`config.mk`:
```
export PLATFORM = asap7
export DESIGN_NAME = axi_demux_scheduler
export DESIGN_NICKNAME = d
export VERILOG_FILES = /design/src/rtl/axi_demux_scheduler.sv
export SDC_FILE = /design/constraint.sdc
export NUM_CORES = 1
export LEC_CHECK = 0
export ABC_AREA = 1
export BUFFER_PORTS_ARGS = -buffer_cell BUFx4_ASAP7_75t_R
export CAP_MARGIN = 0
export CELL_PAD_IN_SITES_DETAIL_PLACEMENT = 1
export CELL_PAD_IN_SITES_GLOBAL_PLACEMENT = 1
export CORE_MARGIN = 1.2
export CORE_UTILIZATION = 35
export CORNER = TC
export DETAILED_ROUTE_END_ITERATION = 8
export PLACE_DENSITY = 0.77
export SLEW_MARGIN = 15
export SYNTH_ARGS = -nofsm -noshare
export SYNTH_HDL_FRONTEND = slang
export SYNTH_SLANG_ARGS = --single-unit
```
`constraint.sdc`:
```
# times in ps, capacitances in fF
create_clock -name clk -period 260 [get_ports clk]
set_input_delay 52 -clock clk [delete_from_list [all_inputs] [get_ports clk]]
set_output_delay 52 -clock clk [all_outputs]
set_load 3 [all_outputs]
```
`src/rtl/axi_demux_scheduler.sv`:
```
// rtl/axi_demux_scheduler.sv - packet-level round-robin select scheduler with per-output credits
module axi_demux_scheduler #(
    parameter int NUM_STREAMS = 4,
    parameter int MAX_CREDITS = 2,
    localparam int IW = (NUM_STREAMS > 1) ? $clog2(NUM_STREAMS) : 1,
    localparam int CW = $clog2(MAX_CREDITS + 1)
) (
    input  logic                   clk,
    input  logic                   rst_n,
    output logic                   select_valid,
    input  logic                   select_ready,
    output logic [IW-1:0]          select_data,
    input  logic                   in_tvalid,
    input  logic                   in_tready,
    input  logic                   in_tlast,
    input  logic [NUM_STREAMS-1:0] out_enable,
    input  logic [NUM_STREAMS-1:0] credit_return,
    output logic                   busy,
    output logic                   credit_overflow
);

    typedef enum logic [1:0] {IDLE, OFFER, WAIT_LAST} state_t;

    state_t                   state;
    logic [IW-1:0]            rr_ptr;
    logic [CW-1:0]            credit [NUM_STREAMS];
    logic [NUM_STREAMS-1:0]   elig;
    logic [NUM_STREAMS-1:0]   consume;
    logic [IW-1:0]            pick;
    logic                     any_elig;
    logic [IW-1:0]            idx;
    logic                     last_beat;

    assign last_beat = in_tvalid & in_tready & in_tlast;

    always_comb begin
        for (int i = 0; i < NUM_STREAMS; i++) begin
            elig[i] = out_enable[i] && (credit[i] != '0);
        end
    end

    // Walk downward so the lowest offset from rr_ptr is the one left standing.
    always_comb begin
        pick     = '0;
        any_elig = 1'b0;
        idx      = '0;
        for (int k = NUM_STREAMS - 1; k >= 0; k--) begin
            idx = IW'((int'(rr_ptr) + k) % NUM_STREAMS);
            if (elig[idx]) begin
                pick     = idx;
                any_elig = 1'b1;
            end
        end
    end

    always_comb begin
        consume = '0;
        if (state == OFFER && select_ready) begin
            consume[select_data] = 1'b1;
        end
    end

    always_ff @(posedge clk or negedge rst_n) begin
        if (!rst_n) begin
            state        <= IDLE;
            select_valid <= 1'b0;
            select_data  <= '0;
            busy         <= 1'b0;
            rr_ptr       <= '0;
        end else begin
            case (state)
                IDLE: begin
                    if (any_elig) begin
                        select_data  <= pick;
                        select_valid <= 1'b1;
                        busy         <= 1'b1;
                        state        <= OFFER;
                    end
                end
                OFFER: begin
                    if (select_ready) begin
                        select_valid <= 1'b0;
                        rr_ptr       <= (select_data == IW'(NUM_STREAMS - 1)) ? '0 : select_data + IW'(1);
                        state        <= WAIT_LAST;
                    end
                end
                WAIT_LAST: begin
                    if (last_beat) begin
                        busy  <= 1'b0;
                        state <= IDLE;
                    end
                end
                default: begin
                    select_valid <= 1'b0;
                    busy         <= 1'b0;
                    state        <= IDLE;
                end
            endcase
        end
    end

    // A return at a full counter saturates and flags the consumer's bookkeeping error.
    always_ff @(posedge clk or negedge rst_n) begin
        if (!rst_n) begin
            for (int i = 0; i < NUM_STREAMS; i++) begin
                credit[i] <= CW'(MAX_CREDITS);
            end
            credit_overflow <= 1'b0;
        end else begin
            for (int i = 0; i < NUM_STREAMS; i++) begin
                if (consume[i] && !credit_return[i]) begin
                    credit[i] <= credit[i] - CW'(1);
                end else if (!consume[i] && credit_return[i]) begin
                    if (credit[i] == CW'(MAX_CREDITS)) begin
                        credit_overflow <= 1'b1;
                    end else begin
                        credit[i] <= credit[i] + CW'(1);
                    end
                end
            end
        end
    end

endmodule
```
`asap7_excerpts/config.mk`:
```
# Excerpt of asap7/config.mk
# The design's config.mk overrides what is set with ?=.
export DONT_USE_CELLS          = *x1p*_ASAP7* *xp*_ASAP7*
export DONT_USE_CELLS          += SDF* ICG*
export MIN_ROUTING_LAYER       ?= M2
export MIN_CLK_ROUTING_LAYER   ?= M4
export MAX_ROUTING_LAYER       ?= M7
```
`asap7_excerpts/tech.lef`:
```
# Excerpt of asap7/lef/asap7_tech_1x_201209.lef
LAYER M2
  TYPE ROUTING ;
  DIRECTION HORIZONTAL ;
  WIDTH 0.018 ;
  PITCH 0.045 0.036 ;
END M2
LAYER M3
  TYPE ROUTING ;
  DIRECTION VERTICAL ;
  PITCH 0.036 ;
  WIDTH 0.018 ;
END M3
LAYER M4
  TYPE ROUTING ;
  DIRECTION HORIZONTAL ;
  PITCH 0.048 ;
  WIDTH 0.024 ;
END M4
LAYER M5
  TYPE ROUTING ;
  DIRECTION VERTICAL ;
  PITCH 0.048 ;
  WIDTH 0.024 ;
END M5
LAYER M6
  TYPE ROUTING ;
  DIRECTION HORIZONTAL ;
  PITCH 0.064 ;
  WIDTH 0.032 ;
END M6
LAYER M7
  TYPE ROUTING ;
  DIRECTION VERTICAL ;
  PITCH 0.064 ;
  WIDTH 0.032 ;
  TYPE ROUTING ;
  DIRECTION VERTICAL ;
END M7
# Excerpt of asap7/lef/asap7sc7p5t_28_R_1x_220121a.lef
SITE asap7sc7p5t
  CLASS CORE ;
  SIZE 0.054 BY 0.270 ;
END asap7sc7p5t
```
`asap7_excerpts/setRC.tcl`:
```
# Excerpt of asap7/setRC.tcl
# kohm/um and fF/um, for estimates until the routed wires are extracted.
set_layer_rc -layer M2 -resistance 4.62311E-02 -capacitance 1.84542E-01
set_layer_rc -layer M3 -resistance 3.63251E-02 -capacitance 1.53955E-01
set_layer_rc -layer M4 -resistance 2.03083E-02 -capacitance 1.89434E-01
set_layer_rc -layer M5 -resistance 1.93005E-02 -capacitance 1.71593E-01
set_layer_rc -layer M6 -resistance 1.18619E-02 -capacitance 1.76146E-01
set_layer_rc -layer M7 -resistance 1.25311E-02 -capacitance 1.47030E-01
set_wire_rc -signal -resistance 3.23151E-02 -capacitance 1.73323E-01
set_wire_rc -clock -resistance 5.13971E-02 -capacitance 1.44549E-01
```
`asap7_excerpts/cells.lib`:
```
/* An excerpt, not the whole library; the values are those that the flow read. Cells: for some kinds
   of gate, the type with the most instances after synthesis of the first run. Some cells of the
   worst setup path after layout of the first run are included. Some of that path's arcs have their
   delay table, in full. Of an arc's conditions, only those that set its delay on the path are kept.
   Units and nominal conditions, the same in each file, are given once. Everything else is left out.
   */
/* asap7/lib/NLDM/asap7sc7p5t_AO_RVT_TT_nldm_211120.lib.gz */
library (asap7sc7p5t_AO_RVT_TT_nldm_211120) {
  delay_model : table_lookup;
  capacitive_load_unit (1,ff);
  leakage_power_unit : "1pW";
  time_unit : "1ps";
  voltage_unit : "1V";
  nom_temperature : 25;
  nom_voltage : 0.7;
  operating_conditions (PVT_0P7V_25C) {
    process : 1;
    temperature : 25;
    voltage : 0.7;
  }
  lu_table_template (delay_template_7x7_x1) {
    variable_1 : input_net_transition;
    variable_2 : total_output_net_capacitance;
  }
  cell (AO21x1_ASAP7_75t_R) {
    area : 0.08748;
    pin (Y) {
      direction : output;
      function : "(A1 * A2) + (B)";
      max_capacitance : 46.08;
      timing () {
        related_pin : "A2";
        timing_sense : positive_unate;
        timing_type : combinational;
        cell_fall (delay_template_7x7_x1) {
          index_1 ("5, 10, 20, 40, 80, 160, 320");
          index_2 ("0.72, 1.44, 2.88, 5.76, 11.52, 23.04, 46.08");
          values ( \
            "18.8993, 21.9158, 27.1458, 36.7926, 55.5609, 92.9036, 167.492", \
            "20.3209, 23.341, 28.467, 38.1198, 56.8965, 94.2451, 168.837", \
            "23.3386, 26.3504, 31.5679, 41.2373, 60.0472, 97.4092, 171.982", \
            "28.2761, 31.4172, 36.8163, 46.514, 65.2414, 102.576, 177.176", \
            "35.1346, 38.3814, 43.853, 53.7463, 72.7057, 110.02, 184.604", \
            "44.605, 48.0888, 53.7249, 63.6852, 82.6602, 120.276, 195.039", \
            "57.8188, 61.7924, 67.9445, 78.1838, 97.1148, 134.594, 209.28" \
          );
        }
      }
    }
    pin (A1) {
      direction : input;
      capacitance : 0.556025;
    }
    pin (A2) {
      direction : input;
      capacitance : 0.57002;
    }
    pin (B) {
      direction : input;
      capacitance : 0.570737;
    }
  }
}
/* asap7/lib/NLDM/asap7sc7p5t_INVBUF_RVT_TT_nldm_220122.lib.gz */
library (asap7sc7p5t_INVBUF_RVT_TT_nldm_211120) {
  lu_table_template (delay_template_7x7_x1) {
    variable_1 : input_net_transition;
    variable_2 : total_output_net_capacitance;
  }
  cell (BUFx3_ASAP7_75t_R) {
    area : 0.08748;
    pin (Y) {
      direction : output;
      function : "A";
      max_capacitance : 92.16;
      timing () {
        related_pin : "A";
        timing_sense : positive_unate;
        timing_type : combinational;
        cell_fall (delay_template_7x7_x1) {
          index_1 ("5, 10, 20, 40, 80, 160, 320");
          index_2 ("1.44, 2.88, 5.76, 11.52, 23.04, 46.08, 92.16");
          values ( \
            "16.6395, 18.8667, 22.6254, 29.2754, 41.9648, 67.0208, 116.975", \
            "18.3329, 20.5664, 24.3236, 30.9962, 43.6936, 68.7655, 118.733", \
            "22.0225, 24.2364, 27.9728, 34.4761, 47.1618, 72.2073, 122.171", \
            "28.2286, 30.5576, 34.4179, 41.1153, 53.6814, 78.6843, 128.637", \
            "36.802, 39.3076, 43.3931, 50.3196, 63.009, 88.0221, 137.98", \
            "48.5232, 51.374, 55.7983, 62.9923, 75.8811, 100.929, 150.946", \
            "64.3952, 67.6884, 72.6856, 80.5673, 93.6845, 118.575, 168.232" \
          );
        }
      }
    }
    pin (A) {
      direction : input;
      capacitance : 0.62959;
    }
  }
  cell (INVx1_ASAP7_75t_R) {
    area : 0.04374;
    leakage_power () {
      value : 51.1588;
    }
    pin (Y) {
      direction : output;
      function : "!A";
      max_capacitance : 46.08;
    }
    pin (A) {
      direction : input;
      capacitance : 0.619928;
    }
  }
}
/* asap7/lib/NLDM/asap7sc7p5t_SEQ_RVT_TT_nldm_220123.lib */
library (asap7sc7p5t_SEQ_RVT_TT_nldm_220123) {
  cell (DFFASRHQNx1_ASAP7_75t_R) {
    area : 0.37908;
    leakage_power () {
      value : 288.555;
    }
    pin (QN) {
      direction : output;
      function : "IQN";
      max_capacitance : 46.08;
    }
    pin (CLK) {
      direction : input;
      capacitance : 0.462899;
    }
    pin (D) {
      direction : input;
      capacitance : 0.561679;
    }
    pin (RESETN) {
      direction : input;
      capacitance : 0.73979;
    }
    pin (SETN) {
      direction : input;
      capacitance : 1.07945;
    }
    ff (IQN,IQNN) {
      clear : "!SETN";
      clocked_on : "CLK";
      next_state : "!D";
      preset : "!RESETN";
    }
  }
}
/* asap7/lib/NLDM/asap7sc7p5t_SIMPLE_RVT_TT_nldm_211120.lib.gz */
library (asap7sc7p5t_SIMPLE_RVT_TT_nldm_211120) {
  lu_table_template (delay_template_7x7_x1) {
    variable_1 : input_net_transition;
    variable_2 : total_output_net_capacitance;
  }
  cell (NAND2x1_ASAP7_75t_R) {
    area : 0.08748;
    leakage_power () {
      value : 91.2355;
    }
    pin (Y) {
      direction : output;
      function : "(!A) + (!B)";
      max_capacitance : 46.08;
    }
    pin (A) {
      direction : input;
      capacitance : 0.990183;
    }
    pin (B) {
      direction : input;
      capacitance : 0.990331;
    }
  }
  cell (XOR2x2_ASAP7_75t_R) {
    area : 0.16038;
    pin (Y) {
      direction : output;
      function : "(A * !B) + (!A * B)";
      max_capacitance : 92.16;
      timing () {
        related_pin : "A";
        timing_sense : negative_unate;
        timing_type : combinational;
        when : "B";
        cell_rise (delay_template_7x7_x1) {
          index_1 ("5, 10, 20, 40, 80, 160, 320");
          index_2 ("1.44, 2.88, 5.76, 11.52, 23.04, 46.08, 92.16");
          values ( \
            "32.1664, 35.9781, 42.4961, 54.3811, 77.389, 123.055, 214.219", \
            "33.7981, 37.603, 44.1245, 56.008, 79.0165, 124.686, 215.851", \
            "37.0541, 40.8184, 47.3287, 59.2474, 82.2672, 127.932, 219.091", \
            "42.2355, 46.0374, 52.5525, 64.4496, 87.4534, 133.127, 224.293", \
            "49.7168, 53.4988, 60.0022, 71.8853, 94.9062, 140.581, 231.742", \
            "60.4818, 64.2792, 70.7983, 82.6947, 105.759, 151.316, 242.581", \
            "75.8531, 79.6903, 86.2592, 98.2232, 121.258, 166.924, 257.978" \
          );
        }
      }
    }
    pin (A) {
      direction : input;
      capacitance : 0.920837;
    }
    pin (B) {
      direction : input;
      capacitance : 0.972031;
    }
  }
}
```
Yosys cells after proc, flatten, opt, wreduce, memory -nomap -nowiden --
Cells that the tools add are included.
Word-level totals: output and inout port bits 5, register bits 17, input bits 14
Cells by class: bitwise gates (word level) 4, reduce and logical (&&, ||, !) cells 40, add/sub/neg operators 12, equal/unequal tests 14, muxes and demuxes 53, $lt $le $gt $ge 6
Operators with widths (number):
- $mux W2 | 20
- $mux W1 | 24
- $reduce_bool A2 Y1 | 8
- $lt A2 B3 Y1 const B | 5
- $logic_and A1 B1 Y1 | 14
- $ne A2 B2 Y1 const B | 7
- $add A2 B1 Y2 const B | 6
- $eq A2 B2 Y1 const B | 6
- $reduce_and A2 Y1 | 6
- $reduce_and A3 Y1 | 3
- $bmux W1 S2 | 4
- $logic_not A1 Y1 | 8
- $sub A2 B1 Y2 const B | 4
- $pmux W1 S3 | 2
- $pmux W2 S3 | 1
- $add A2 B2 Y2 const B | 2
- $mux W4 | 1
- $and A1 B1 Y1 | 2
- $demux W1 S2 | 1
- $eq A2 B1 Y1 const B | 1
- $ge A2 B1 Y1 const B | 1
- $logic_not A2 Y1 | 1
- $not A1 Y1 | 2

Logic depth before layout (Yosys ltp) --
Gate-level depths: netlist of the first run.
depth in word-level cells 18, mapped depth 9, mapped depth without buffers 8

Worst setup path before layout of the first run --
Ideal clock, no wire load.
path kind register to register, from register state[0], to register credit[5] in the netlist's numbering, library setup time 18.8 ps, setup slack 4.9 ps, cell stages (with the launch flop) 8, arrival 236.2 ps, period minus slack after synthesis 255.1 ps, path buffers 0, cell sequence DFFASRHQNx1 INVx2 AND3x4 AND3x1 NOR2x1 NOR2x1 NOR2x1 XNOR2x2
On the way: longest elaborated chain between the ends 7
RTL lines:
- from (decl) | line 24 | state_t state;
- from (signal assigned) | line 65 | state <= IDLE;
- from (signal assigned) | line 77 | state <= OFFER;
- from (signal assigned) | line 84 | state <= WAIT_LAST;
- $eq A2 B1 Y1 * | line 58 | if (state == OFFER && select_ready) begin
- $logic_and A1 B1 Y1 * | line 58
- $mux W4 * | line 58
- $logic_not A1 Y1 | line 113 | end else if (!consume[i] && credit_return[i]) begin
- $logic_and A1 B1 Y1 | line 113
- $reduce_bool A2 Y1 (no source line)
- $reduce_and A2 Y1 (no source line)
- to (signal, indexed assignment) | line 106 | credit[i] <= CW'(MAX_CREDITS);
- to (signal, indexed assignment) | line 112 | credit[i] <= credit[i] - CW'(1);
- to (signal, indexed assignment) | line 117 | credit[i] <= credit[i] + CW'(1);
- to (decl) | line 26 | logic [CW-1:0] credit [NUM_STREAMS];
Every way passes the cells marked *; elsewhere a longest branch is shown, timed or not. A chain may end at the register's enable or synchronous reset.

Final worst setup path of the first run --
from register state[0], to register credit[1] in the netlist's numbering
Same word-level chain as after synthesis.

The excerpt's cells in the synthesized netlist of the first run --
Instances and area:
- INVx1 | number 22, total area 0.962 um^2
- DFFASRHQNx1 | number 17, total area 6.444 um^2
- NAND2x1 | number 16, total area 1.400 um^2
- AO21x1 | number 8, total area 0.700 um^2
- XOR2x2 | number 4, total area 0.642 um^2
- BUFx3 | number 1, total area 0.087 um^2
- other types (23) | number 83, total area 9.010 um^2
- total | number 151, total area 19.246 um^2

Slew, load and delay along the final worst setup path of the first run --
Extracted parasitics: loads include the wires, and delays are computed at the effective capacitance, not at the whole load.
Launch: path kind register to register, clock arrival at the launching flip-flop 45.7 ps
Arc by arc:
- DFFASRHQNx1 | pins CLK -> QN, edge in and out rise -> fall, input wire delay 0.0 ps, input slew 31.3 ps, load 2.22 fF, cell delay 71.1 ps
- BUFx3 | pins A -> Y, edge in and out fall -> fall, input wire delay 0.3 ps, input slew 34.3 ps, load 2.63 fF, cell delay 28.3 ps
- OR3x1 | pins C -> Y, edge in and out fall -> fall, input wire delay 0.2 ps, input slew 11.5 ps, load 3.66 fF, cell delay 41.2 ps
- OR3x1 | pins A -> Y, edge in and out fall -> fall, input wire delay 1.1 ps, input slew 33.1 ps, load 1.60 fF, cell delay 37.5 ps
- AO21x1 | pins A2 -> Y, edge in and out fall -> fall, input wire delay 0.2 ps, input slew 18.5 ps, load 0.96 fF, cell delay 23.9 ps
- XOR2x2 | pins A -> Y, edge in and out fall -> rise, input wire delay 0.1 ps, input slew 11.4 ps, load 0.80 fF, cell delay 32.5 ps
At the end point: arrival 282.2 ps, data required time 289.6 ps, setup slack 7.4 ps

==> impl_results.rst, run 1 <==
.. list-table::
   :header-rows: 1

   * - Metric
     - Value
   * - Status
     - finished clean
   * - Setup crit end kind
     - flop
   * - Global-route wire length before repair
     - 675 um
   * - Area growth from synthesis to final layout
     - 29.5%
   * - Required time reported for the critical path endpoint
     - 290 ps
   * - First-pass iteration count of the detailed router
     - 3
   * - Final wirelength
     - 408 um
   * - Path type of the worst min-delay path
     - input pin to asynchronous set/reset pin
   * - Kind of start point of the critical path
     - flop
   * - Most area-consuming cells after synthesis
     - DFFASRHQNx1_ASAP7_75t_R (33%), NAND2x1_ASAP7_75t_R (7.3%), OAI21x1_ASAP7_75t_R (7.3%)
   * - Portion of synthesized cell area occupied by the leading cell type
     - 0.335
   * - Antenna fix cells
     - 0
   * - Largest fanout on the critical path
     - 4
   * - Highest achievable clock rate
     - 3960 MHz
   * - Fill cell count
     - 368
   * - Actual slew at the worst max-slew pin
     - 55.2 ps
   * - DRC violation total after the first TritonRoute iteration
     - 21
   * - Buffers added on ports
     - 18
   * - Minimum period implied by the final worst setup slack
     - 253 ps
   * - Initial cell density of the core
     - 0.373
   * - Post-placement worst setup slack
     - 7.35 ps
   * - Post-synthesis register bit count
     - 17
   * - Max incr delay on CP
     - 71 ps
   * - Final clock skew
     - 3.93 ps
   * - Final Power
     - 0.687 mW
   * - Synth unique cells
     - 29
   * - Clock buffer count from CTS
     - 3
   * - Final-report max-slew violation count
     - 0
   * - Detail-routed via count per cell
     - 5.54
   * - CTS tree
     - built
   * - Max transition margin
     - 0.827
   * - Buffer levels on the longest clock path
     - 2
   * - Vias post-DR
     - 1419
   * - Most frequent cell after synthesis
     - INVx1_ASAP7_75t_R
   * - Die Wd
     - 9.82 um
   * - Warnings, synthesis
     - 1
   * - Launching point of the worst reg2reg path
     - state[0]
   * - Primary flip-flop cell chosen by synthesis mapping
     - DFFASRHQNx1_ASAP7_75t_R
   * - Worst setup path category
     - flop to flop
   * - Remaining DRCs
     - 0
   * - Maximum Capacitance Violations
     - 0
   * - Total gr overflow
     - 0
   * - Worst flop-to-flop path endpoint
     - credit[1]
   * - Half-perimeter wire length of the detailed placement result
     - 353 um
   * - Cell at the root of the clock tree
     - BUFx2_ASAP7_75t_R
   * - Final hold violation count
     - 0
   * - Pwr per Cell Area
     - 27600 mW/mm2
   * - Synthesized cell area
     - 19.2 um2
   * - Gr usage total
     - 0.0556
   * - Core Area
     - 51.6 um2
   * - Via count of the first global-routing pass
     - 1507
   * - Routability cong.
     - 0.565
   * - Clock net sink count
     - 17
   * - Routed length per placed instance
     - 1.59 um
   * - Slowest library cell on the worst path
     - DFFASRHQNx1_ASAP7_75t_R
   * - Sequential area share after synthesis
     - 0.335
   * - Die boundary height
     - 9.82 um
   * - Crit path setup slack, layout
     - 7.42 ps
   * - Cell class contributing the biggest share of worst-path delay
     - simple AND/OR/NAND/NOR gates
   * - Die area
     - 96.3 um2
   * - H-tree depth reported by CTS
     - 1
   * - Maximum number of pins on one net before global-route repair
     - 18
   * - FP Rows
     - 26
   * - R2r setup slk
     - 7 ps
   * - Leakage power summed over all cells
     - 17.0 nW
   * - Register-to-Register Path Depth
     - 5
   * - FF/Latch Area
     - 6.44 um2
   * - Setup violators final
     - 0
   * - CP dominant cell by count
     - OR3x1_ASAP7_75t_R
   * - Series of cell instances along the critical path
     - BUFx3 -> OR3x1 -> OR3x1 -> AO21x1 -> XOR2x2
   * - Share of flip-flops with an asynchronous set or reset after synthesis
     - 1.00
   * - Crit path DAT
     - 282 ps
   * - Final-stage net count
     - 219
   * - Total area of multi-input combinational cells
     - 11.2 um2
   * - Number of antenna-violating nets in the routed design
     - 0
   * - Fraction of final layout cells sized beyond drive strength 1
     - 0.348
   * - Count of mapped cells out of synthesis
     - 151
   * - Library cell with the largest summed area after synthesis
     - DFFASRHQNx1_ASAP7_75t_R
   * - Average instance area after synthesis
     - 0.127 um2
   * - Setup repair after global routing missed its margin
     - false
   * - Worst-Skew Late Latency
     - 46 ps
   * - Ranking of synthesized cells by instance count
     - INVx1_ASAP7_75t_R (22), DFFASRHQNx1_ASAP7_75t_R (17), NAND2x1_ASAP7_75t_R (16), NOR2x1_ASAP7_75t_R (14), OAI21x1_ASAP7_75t_R (12)
   * - Count of buffering cells on the critical path with inverters included
     - 1
   * - Fin Setup TNS
     - 0 ps
   * - Ports placed on the boundary
     - 19
   * - Period utilisation layout
     - 0.971
   * - Clk slew on worst S/H paths
     - 31 ps
   * - Worst-case vdd ir drop
     - 0.00433 V
worst max-delay path by stage:
stage,cells after the start,startpoint,to,slack (ps)
6_report,5,state[0],credit[1],7
5_1_grt,9,rr_ptr[0],select_data[0],0.3
4_1_cts,7,state[0],credit[5],4
3_5_place_dp,7,state[0],credit[5],7
3_3_place_gp,7,state[0],credit[5],14
2_1_floorplan,7,state[0],credit[5],5
cell type report:
cell class                 instances  share of cell area
inverter                          27              0.0556
sequential                        17               0.259
tap                               52              0.0609
timing repair buffer              35               0.136
tie                               17              0.0298
clock buffer                       4              0.0117
multi-input combinational        104               0.448
state kept, by name (all words and copies together), names as in the netlist:
| register | flops |
|---|---|
| rr_ptr | 2 |
| select_valid | 1 |
| select_data | 2 |
| credit | 8 |
| credit_overflow | 1 |
| state | 2 |
| busy | 1 |
worst register-to-register path, stage delays in order (launching register included):
cell and delay, ps:
DFFASRHQNx1_ASAP7_75t_R 71, BUFx3_ASAP7_75t_R 29, OR3x1_ASAP7_75t_R 41, OR3x1_ASAP7_75t_R 39
AO21x1_ASAP7_75t_R 24, XOR2x2_ASAP7_75t_R 33
metrics by stage:
| step | hold WS (ps) | cells | instance area, um2 | util |
|---|---|---|---|---|
| after floorplan | 25.3 | 167 | 19.9 | - |
| after global placement | 56.9 | 248 | 24.3 | 0.471 |
| after detailed placement | 59.2 | 248 | 24.3 | 0.471 |
| after CTS | 5.29 | 252 | 24.6 | 0.476 |
| after global routing | 3.33 | 256 | 24.9 | 0.483 |
| final | 5.18 | 256 | 24.9 | 0.483 |
placed cells by master, fill, tap and decap left out:
master                   Yosys  routed
AND2x2_ASAP7_75t_R          10      10
AOI21x1_ASAP7_75t_R         10      10
OAI21x1_ASAP7_75t_R         12      12
AOI22x1_ASAP7_75t_R          1       1
NAND3x1_ASAP7_75t_R          1       1
OR3x1_ASAP7_75t_R            7       7
NOR2x1_ASAP7_75t_R          14      14
INVx1_ASAP7_75t_R           22      21
XOR2x2_ASAP7_75t_R           4       4
BUFx4_ASAP7_75t_R            0      18
TIEHIx1_ASAP7_75t_R          1      17
OR2x2_ASAP7_75t_R            1       1
AND4x1_ASAP7_75t_R           1       1
OA21x2_ASAP7_75t_R           5       5
AND3x4_ASAP7_75t_R           1       1
AO21x1_ASAP7_75t_R           8       8
AOI211x1_ASAP7_75t_R         4       4
INVx8_ASAP7_75t_R            1       1
OR2x4_ASAP7_75t_R            1       1
BUFx3_ASAP7_75t_R            1      16
NAND2x1_ASAP7_75t_R         16      16
BUFx6f_ASAP7_75t_R           1       1
INVx2_ASAP7_75t_R            3       4
OA22x2_ASAP7_75t_R           1       1
AO221x1_ASAP7_75t_R          1       1
AND3x1_ASAP7_75t_R           2       2
NOR3x1_ASAP7_75t_R           1       1
DFFASRHQNx1_ASAP7_75t_R     17      17
XNOR2x2_ASAP7_75t_R          3       3
BUFx2_ASAP7_75t_R            0       4
INVx4_ASAP7_75t_R            1       1
logic make-up after synthesis:
kind of cell,Yosys count,share of synthesized area
other,1,0.00227
buffers and inverters,29,0.0833
xor gates and xnor gates,7,0.0583
DFF,17,0.335
and+or+nand+nor,55,0.266
AOI/OAI and AO/OA,42,0.255
per-layer routing:
metal,up-vias,wire length (um),track usage
M1,575,-,-
M2,781,153,0.103
M3,49,217,0.126
M4,14,21,0.0162
M5,0,15,0.0225
M6,0,0,0
M7,-,0,0
timing repair:
| action | CTS | global route |
|---|---|---|
| hold buffers | 0 | 0 |
| resized for setup | 0 | 1 |
| setup endpoints to repair | 0 | 7 |
| setup buffers | 0 | 4 |
power breakdown:
| part | internal (mW) | switching [mW] |
|---|---|---|
| clock | 0.0157 | 0.0250 |
| sequential | 0.135 | 0.0403 |
| combinational | 0.231 | 0.241 |
| total | 0.381 | 0.306 |
(Power assumes the default switching activity.)
==> run 2, diff against run 1 <==
CORE_ASPECT_RATIO = 0.7   (was unset)
==> impl_results.rst, run 2 (synthesized netlist as in run 1, its figures left out) <==
.. list-table::
   :header-rows: 1

   * - Metric
     - Value
   * - Total gr overflow
     - 0 (unchanged)
   * - Gr usage total
     - 0.0540 (was 0.0556)
   * - Setup repair after global routing missed its margin
     - true (was false)
   * - Cell class contributing the biggest share of worst-path delay
     - compound AO/OA/AOI/OAI gates (was simple AND/OR/NAND/NOR gates)
   * - Buffers added on ports
     - 18 (unchanged)
   * - DRC violation total after the first TritonRoute iteration
     - 16 (was 21)
   * - R2r setup slk
     - 6 ps (was 7 ps)
   * - Half-perimeter wire length of the detailed placement result
     - 347 um (was 353 um)
   * - Register-to-Register Path Depth
     - 9 (was 5)
   * - Leading cell types in the layout, fill and taps excluded
     - INVx1_ASAP7_75t_R (21), BUFx4_ASAP7_75t_R (18), DFFASRHQNx1_ASAP7_75t_R (17), TIEHIx1_ASAP7_75t_R (17), NAND2x1_ASAP7_75t_R (16) (was INVx1_ASAP7_75t_R (21), BUFx4_ASAP7_75t_R (18), DFFASRHQNx1_ASAP7_75t_R (17), TIEHIx1_ASAP7_75t_R (17))
   * - Area growth from synthesis to final layout
     - 27.3% (was 29.5%)
   * - Timing endpoint of the critical path
     - select_data[0] (was credit[1])
   * - Worst setup path category
     - flop to flop (unchanged)
   * - Final hold violation count
     - 0 (unchanged)
   * - Final-stage net count
     - 217 (was 219)
   * - Final Cell Area
     - 24.5 um2 (was 24.9 um2)
   * - Beginning of the critical path
     - rr_ptr[0] (was state[0])
   * - Max transition margin
     - 0.825 (was 0.827)
   * - Wire length the detailed router placed on M2
     - 171 um (was 153 um)
   * - Final clock skew
     - 3.88 ps (was 3.93 ps)
   * - Leakage power summed over all cells
     - 16.7 nW (was 17.0 nW)
   * - Total instance count after detailed placement
     - 238 (was 248)
   * - Clock net sink count
     - 17 (unchanged)
   * - Required time reported for the critical path endpoint
     - 287 ps (was 290 ps)
   * - Ports placed on the boundary
     - 19 (unchanged)
   * - Cell at the root of the clock tree
     - BUFx2_ASAP7_75t_R (unchanged)
   * - Vias post-DR
     - 1459 (was 1419)
   * - Routability cong.
     - 0.564 (was 0.565)
   * - Clk slew on worst S/H paths
     - 31 ps (about the same)
   * - M4 wire len
     - 23 um (was 21 um)
   * - Routed length per placed instance
     - 1.67 um (was 1.59 um)
   * - Maximum number of pins on one net before global-route repair
     - 18 (unchanged)
   * - Top reg by flops
     - credit (unchanged)
   * - Core Area
     - 52.3 um2 (was 51.6 um2)
   * - Leading cell type in the layout, fill and taps excluded
     - INVx1_ASAP7_75t_R (unchanged)
   * - Remaining DRCs
     - 0 (unchanged)
   * - Detail-routed via count per cell
     - 5.93 (was 5.54)
   * - Final-report max-slew violation count
     - 0 (unchanged)
   * - Series of cell instances along the critical path
     - BUFx6f -> INVx8 -> AOI211x1 -> BUFx3 -> OAI21x1 -> NAND2x1 -> AOI21x1 -> AND2x2 -> OAI21x1 (was BUFx3 -> OR3x1 -> OR3x1 -> AO21x1 -> XOR2x2)
   * - Fill cell count
     - 371 (was 368)
   * - Launching point of the worst reg2reg path
     - rr_ptr[0] (was state[0])
   * - Worst-case vdd ir drop
     - 0.00675 V (was 0.00433 V)
   * - Antenna fix cells
     - 0 (unchanged)
   * - Max FFs per register
     - 8 (unchanged)
   * - # hold bufs at CTS
     - 0 (unchanged)
   * - Pwr per Cell Area
     - 28100 mW/mm2 (was 27600 mW/mm2)
   * - Largest fanout on the critical path
     - 7 (was 4)
   * - Highest achievable clock rate
     - 3940 MHz (was 3960 MHz)
   * - Instance count on the critical path
     - 9 (was 5)
   * - Uppermost layer routed
     - M5 (unchanged)
   * - Actual slew at the worst max-slew pin
     - 56.0 ps (was 55.2 ps)
   * - Total area of multi-input combinational cells
     - 11.2 um2 (unchanged)
   * - Die Wd
     - 11.3 um (was 9.82 um)
   * - First-pass iteration count of the detailed router
     - 2 (was 3)
   * - Path type of the worst min-delay path
     - input pin to asynchronous set/reset pin (unchanged)
   * - Buffer levels on the longest clock path
     - 2 (unchanged)
   * - Crit path DAT
     - 281 ps (was 282 ps)
   * - Number of antenna-violating nets in the routed design
     - 0 (unchanged)
   * - CP dominant cell by count
     - OAI21x1_ASAP7_75t_R (was OR3x1_ASAP7_75t_R)
   * - Fraction of final layout cells sized beyond drive strength 1
     - 0.342 (was 0.348)
   * - Worst flop-to-flop path endpoint
     - select_data[0] (was credit[1])
   * - Die boundary height
     - 8.60 um (was 9.82 um)
   * - Post-place instance area
     - 23.9 um2 (was 24.3 um2)
   * - Initial cell density of the core
     - 0.368 (was 0.373)
   * - Final non-filler cell total
     - 246 (was 256)
   * - Die area
     - 96.9 um2 (was 96.3 um2)
   * - Worst-Skew Late Latency
     - 45 ps (was 46 ps)
   * - H-tree depth reported by CTS
     - 1 (unchanged)
   * - CTS tree
     - built (unchanged)
   * - Via count of the first global-routing pass
     - 1449 (was 1507)
   * - Slowest library cell on the worst path
     - DFFASRHQNx1_ASAP7_75t_R (unchanged)
   * - Final wirelength
     - 411 um (was 408 um)
   * - Global-route wire length before repair
     - 686 um (was 675 um)
   * - Clock buffer count from CTS
     - 3 (unchanged)
   * - FF/Latch Area
     - 6.44 um2 (unchanged)
   * - Max incr delay on CP
     - 64 ps (was 71 ps)
   * - Setup violators final
     - 0 (unchanged)
   * - Kind of start point of the critical path
     - flop (unchanged)
   * - Setup crit end kind
     - flop (unchanged)
   * - Minimum period implied by the final worst setup slack
     - 254 ps (was 253 ps)
   * - M3 WL
     - 204 um (was 217 um)
   * - Period utilisation layout
     - 0.975 (was 0.971)
   * - Maximum Capacitance Violations
     - 0 (unchanged)
   * - FP Rows
     - 22 (was 26)
   * - Status
     - finished clean (unchanged)
   * - Count of buffering cells on the critical path with inverters included
     - 3 (was 1)
-- run 2: cell count changes in the layout (fill, tap and decap cells not counted), sizes merged --
cell	previous run	this run
BUF	39	37
-- run 2: stage by stage --
step	total power [mW]	utilization	TNS (ps)	setup slack [ps]	hold slack (ps)
after floorplan	0.546	-	0	4.95	25.3
after global placement	0.627	0.456	0	12.3	57.5
after detailed placement	0.640	0.456	0	2.61	60.5
after CTS	0.680	0.462	0	0.156	6.32
after global routing	0.720	0.469	-2.65	-2.65	3.57
final	0.689	0.469	0	6.41	5.80
-- run 2: cell type report --
type	instances	share of cell area
well taps	44	0.0523
clock buffers	4	0.0119
repair buffers	33	0.131
inverters	27	0.0565
tie cells	17	0.0303
multi-input cells	104	0.455
flip-flops and latches	17	0.263
-- run 2: what timing repair did --
| action | in CTS | in global routing |
|---|---|---|
| pin swaps | 1 | 4 |
| setup endpoints to repair | 1 | 4 |
| setup buffers | 0 | 4 |
| resized for setup | 0 | 1 |
| cloned | 0 | 0 |
-- run 2: power breakdown --
| part | switching [mW] | internal, mW |
|---|---|---|
| registers | 0.0425 | 0.135 |
| logic | 0.244 | 0.228 |
| clock network | 0.0245 | 0.0157 |
| total | 0.311 | 0.378 |
-- run 2: how the worst min path moves through the flow --
stage / end / from / slack [ps]
finish: credit[6] / rst_n / 6
global placement: busy / busy / 57
detailed placement: busy / busy / 61
floorplan: credit[1] / rst_n / 25
CTS: credit[6] / rst_n / 6
global route: credit[6] / rst_n / 4
-- run 2: worst register-to-register path, stage by stage, from the launching register on --
cell and delay, ps:
DFFASRHQNx1_ASAP7_75t_R 64, BUFx6f_ASAP7_75t_R 26, INVx8_ASAP7_75t_R 12, AOI211x1_ASAP7_75t_R 24, BUFx3_ASAP7_75t_R 27, OAI21x1_ASAP7_75t_R 15
NAND2x1_ASAP7_75t_R 16, AOI21x1_ASAP7_75t_R 15, AND2x2_ASAP7_75t_R 24, OAI21x1_ASAP7_75t_R 12
-- run 2: metal layers --
metal  track usage  vias to the layer above
M2           0.122                      817
M6               0                        0
M4          0.0173                       13
M5          0.0157                        0
M3           0.107                       58
M7               0                        -
M1               -                      571
==> run 3, diff against run 2 <==
REMOVE_ABC_BUFFERS = 1   (was unset)
==> impl_results.rst, run 3 (synthesized netlist as in run 1, its figures left out) <==
.. list-table::
   :header-rows: 1

   * - Metric
     - Value
   * - Half-perimeter wire length of the detailed placement result
     - 341 um (was 347 um)
   * - DRC violation total after the first TritonRoute iteration
     - 20 (was 16)
   * - Kind of start point of the critical path
     - flop (unchanged)
   * - Die Wd
     - 11.3 um (unchanged)
   * - Routability cong.
     - 0.549 (was 0.564)
   * - Die area
     - 96.9 um2 (unchanged)
   * - Buffer levels on the longest clock path
     - 2 (unchanged)
   * - Max incr delay on CP
     - 65 ps (was 64 ps)
   * - Minimum period implied by the final worst setup slack
     - 254 ps (about the same)
   * - Vias post-DR
     - 1436 (was 1459)
   * - Final clock skew
     - 4.52 ps (was 3.88 ps)
   * - Slowest library cell on the worst path
     - DFFASRHQNx1_ASAP7_75t_R (unchanged)
   * - Cell at the root of the clock tree
     - BUFx2_ASAP7_75t_R (unchanged)
   * - Final Cell Area
     - 24.9 um2 (was 24.5 um2)
   * - Required time reported for the critical path endpoint
     - 287 ps (about the same)
   * - Final-report max-slew violation count
     - 0 (unchanged)
   * - Fraction of final layout cells sized beyond drive strength 1
     - 0.351 (was 0.342)
   * - Launching point of the worst reg2reg path
     - rr_ptr[0] (unchanged)
   * - Max transition margin
     - 0.813 (was 0.825)
   * - Setup repair after global routing missed its margin
     - true (unchanged)
   * - Leading cell types in the layout, fill and taps excluded
     - INVx1_ASAP7_75t_R (22), BUFx4_ASAP7_75t_R (18), DFFASRHQNx1_ASAP7_75t_R (17), TIEHIx1_ASAP7_75t_R (17), BUFx3_ASAP7_75t_R (17) (was INVx1_ASAP7_75t_R (21), BUFx4_ASAP7_75t_R (18), DFFASRHQNx1_ASAP7_75t_R (17), TIEHIx1_ASAP7_75t_R (17), NAND2x1_ASAP7_75t_R (16))
   * - Finished Core Util
     - 0.477 (was 0.469)
   * - Leakage power summed over all cells
     - 17.4 nW (was 16.7 nW)
   * - Die boundary height
     - 8.60 um (unchanged)
   * - Largest fanout on the critical path
     - 6 (was 7)
   * - Area growth from synthesis to final layout
     - 29.6% (was 27.3%)
   * - Setup crit end kind
     - flop (unchanged)
   * - Leading cell type in the layout, fill and taps excluded
     - INVx1_ASAP7_75t_R (unchanged)
   * - Crit path DAT
     - 281 ps (about the same)
   * - Antenna fix cells
     - 0 (unchanged)
   * - Global-route wire length before repair
     - 674 um (was 686 um)
   * - Total gr overflow
     - 0 (unchanged)
   * - Actual slew at the worst max-slew pin
     - 59.7 ps (was 56.0 ps)
   * - Worst setup path category
     - flop to flop (unchanged)
   * - Maximum Capacitance Violations
     - 0 (unchanged)
   * - R2r setup slk
     - 6 ps (about the same)
   * - Number of antenna-violating nets in the routed design
     - 0 (unchanged)
   * - Worst-case vdd ir drop
     - 0.00666 V (was 0.00675 V)
   * - Setup violators final
     - 0 (unchanged)
   * - Ports placed on the boundary
     - 19 (unchanged)
   * - Final hold violation count
     - 0 (unchanged)
   * - Wire length the detailed router placed on M2
     - 170 um (was 171 um)
   * - First-pass iteration count of the detailed router
     - 4 (was 2)
   * - Remaining DRCs
     - 0 (unchanged)
   * - Detail-routed via count per cell
     - 5.77 (was 5.93)
   * - Period utilisation layout
     - 0.977 (was 0.975)
   * - Via count of the first global-routing pass
     - 1463 (was 1449)
   * - Series of cell instances along the critical path
     - BUFx6f -> XNOR2x2 -> INVx1 -> OR3x1 -> AND2x2 -> OA21x2 -> OAI21x1 (was BUFx6f -> INVx8 -> AOI211x1 -> BUFx3 -> OAI21x1 -> NAND2x1 -> AOI21x1 -> AND2x2 -> OAI21x1)
   * - Initial cell density of the core
     - 0.368 (unchanged)
   * - Final-stage net count
     - 220 (was 217)
   * - Routed length per placed instance
     - 1.65 um (was 1.67 um)
   * - Clock net sink count
     - 17 (unchanged)
   * - Buffers added on ports
     - 18 (unchanged)
   * - FP Rows
     - 22 (unchanged)
   * - Timing endpoint of the critical path
     - select_data[1] (was select_data[0])
   * - Core Area
     - 52.3 um2 (unchanged)
   * - Register-to-Register Path Depth
     - 7 (was 9)
   * - Maximum number of pins on one net before global-route repair
     - 18 (unchanged)
   * - CTS tree
     - built (unchanged)
   * - Post-place instance area
     - 23.9 um2 (unchanged)
   * - Highest achievable clock rate
     - 3940 MHz (about the same)
   * - Worst-Skew Late Latency
     - 46 ps (was 45 ps)
   * - Fill cell count
     - 369 (was 371)
   * - Clock buffer count from CTS
     - 3 (unchanged)
   * - Final wirelength
     - 410 um (was 411 um)
   * - Pwr per Cell Area
     - 28500 mW/mm2 (was 28100 mW/mm2)
   * - Clk slew on worst S/H paths
     - 32 ps (was 31 ps)
   * - # hold bufs at CTS
     - 0 (unchanged)
   * - Worst flop-to-flop path endpoint
     - select_data[1] (was select_data[0])
   * - Top reg by flops
     - credit (unchanged)
   * - Beginning of the critical path
     - rr_ptr[0] (unchanged)
   * - Gr usage total
     - 0.0541 (was 0.0540)
   * - Status
     - finished clean (unchanged)
   * - Path type of the worst min-delay path
     - input pin to asynchronous set/reset pin (unchanged)
   * - M4 wire len
     - 22 um (was 23 um)
   * - H-tree depth reported by CTS
     - 1 (unchanged)
   * - Max FFs per register
     - 8 (unchanged)
   * - M3 WL
     - 201 um (was 204 um)
run 3: cell count changes in the layout (fill, tap and decap cells not counted):
cell and change:
BUFx2_ASAP7_75t_R -1, BUFx3_ASAP7_75t_R +3, BUFx10_ASAP7_75t_R +1, NAND2x1_ASAP7_75t_R -1, NAND2x2_ASAP7_75t_R +1, INVx2_ASAP7_75t_R -1
INVx1_ASAP7_75t_R +1
run 3: cell type report:
cell class                 instances  area (um2)  share of cell area
clock buffer                       4       0.423              0.0169
inverter                          27        1.37              0.0549
multi-input combinational        104        11.2               0.449
sequential                        17        6.44               0.258
tap                               44        1.28              0.0514
tie                               17       0.744              0.0298
timing repair buffer              36        3.47               0.139
run 3: how the worst min path moves through the flow:
stage / start / slack (ps) / end / depth (start not counted)
2_1_floorplan: rst_n / 25 / credit[1] / 0
3_3_place_gp: busy / 57 / busy / 1
3_5_place_dp: busy / 58 / busy / 1
4_1_cts: rst_n / 6 / credit[0] / 1
5_1_grt: rst_n / 4 / credit_overflow / 1
6_report: rst_n / 7 / credit_overflow / 1
run 3: metal layers:
metal,part of all wire,up-vias,track usage
M4,0.054,15,0.0156
M2,0.41,798,0.123
M6,0,0,0
M3,0.49,46,0.104
M7,0,-,0
M1,-,577,-
M5,0.037,0,0.0191
run 3: what timing repair did:
item,in CTS,in global routing
endpoints found under the setup margin,0,5
resized for setup,0,1
setup buffers,0,7
run 3: worst max-delay path, delay by kind of cell, from the launching register on:
kind,cells,cell delay (ps)
flip-flops,1,65
AO/OA/AOI/OAI,2,37
AND/OR/NAND/NOR,2,52
XOR/XNOR,1,35
buffers and inverters,2,45
run 3: report_power, final:
group | switching [mW] | leakage [nW] | internal (mW)
Clock | 0.0251 | 0.512 | 0.0280
Combinational | 0.245 | 13.9 | 0.235
Sequential | 0.0431 | 3.02 | 0.135
Total | 0.313 | 17.4 | 0.397
run 3: stage by stage:
stage                     hold slack (ps)  power (mW)  instances  TNS [ps]  worst slack (ps)
after floorplan                      25.3       0.537        165     -21.9             -7.45
after global placement               57.3       0.628        238         0              12.0
after detailed placement             58.0       0.638        238         0              7.40
after CTS                            5.90       0.691        242         0              3.52
after global routing                 3.64       0.744        249     -7.68             -3.38
final                                6.58       0.710        249         0              5.88
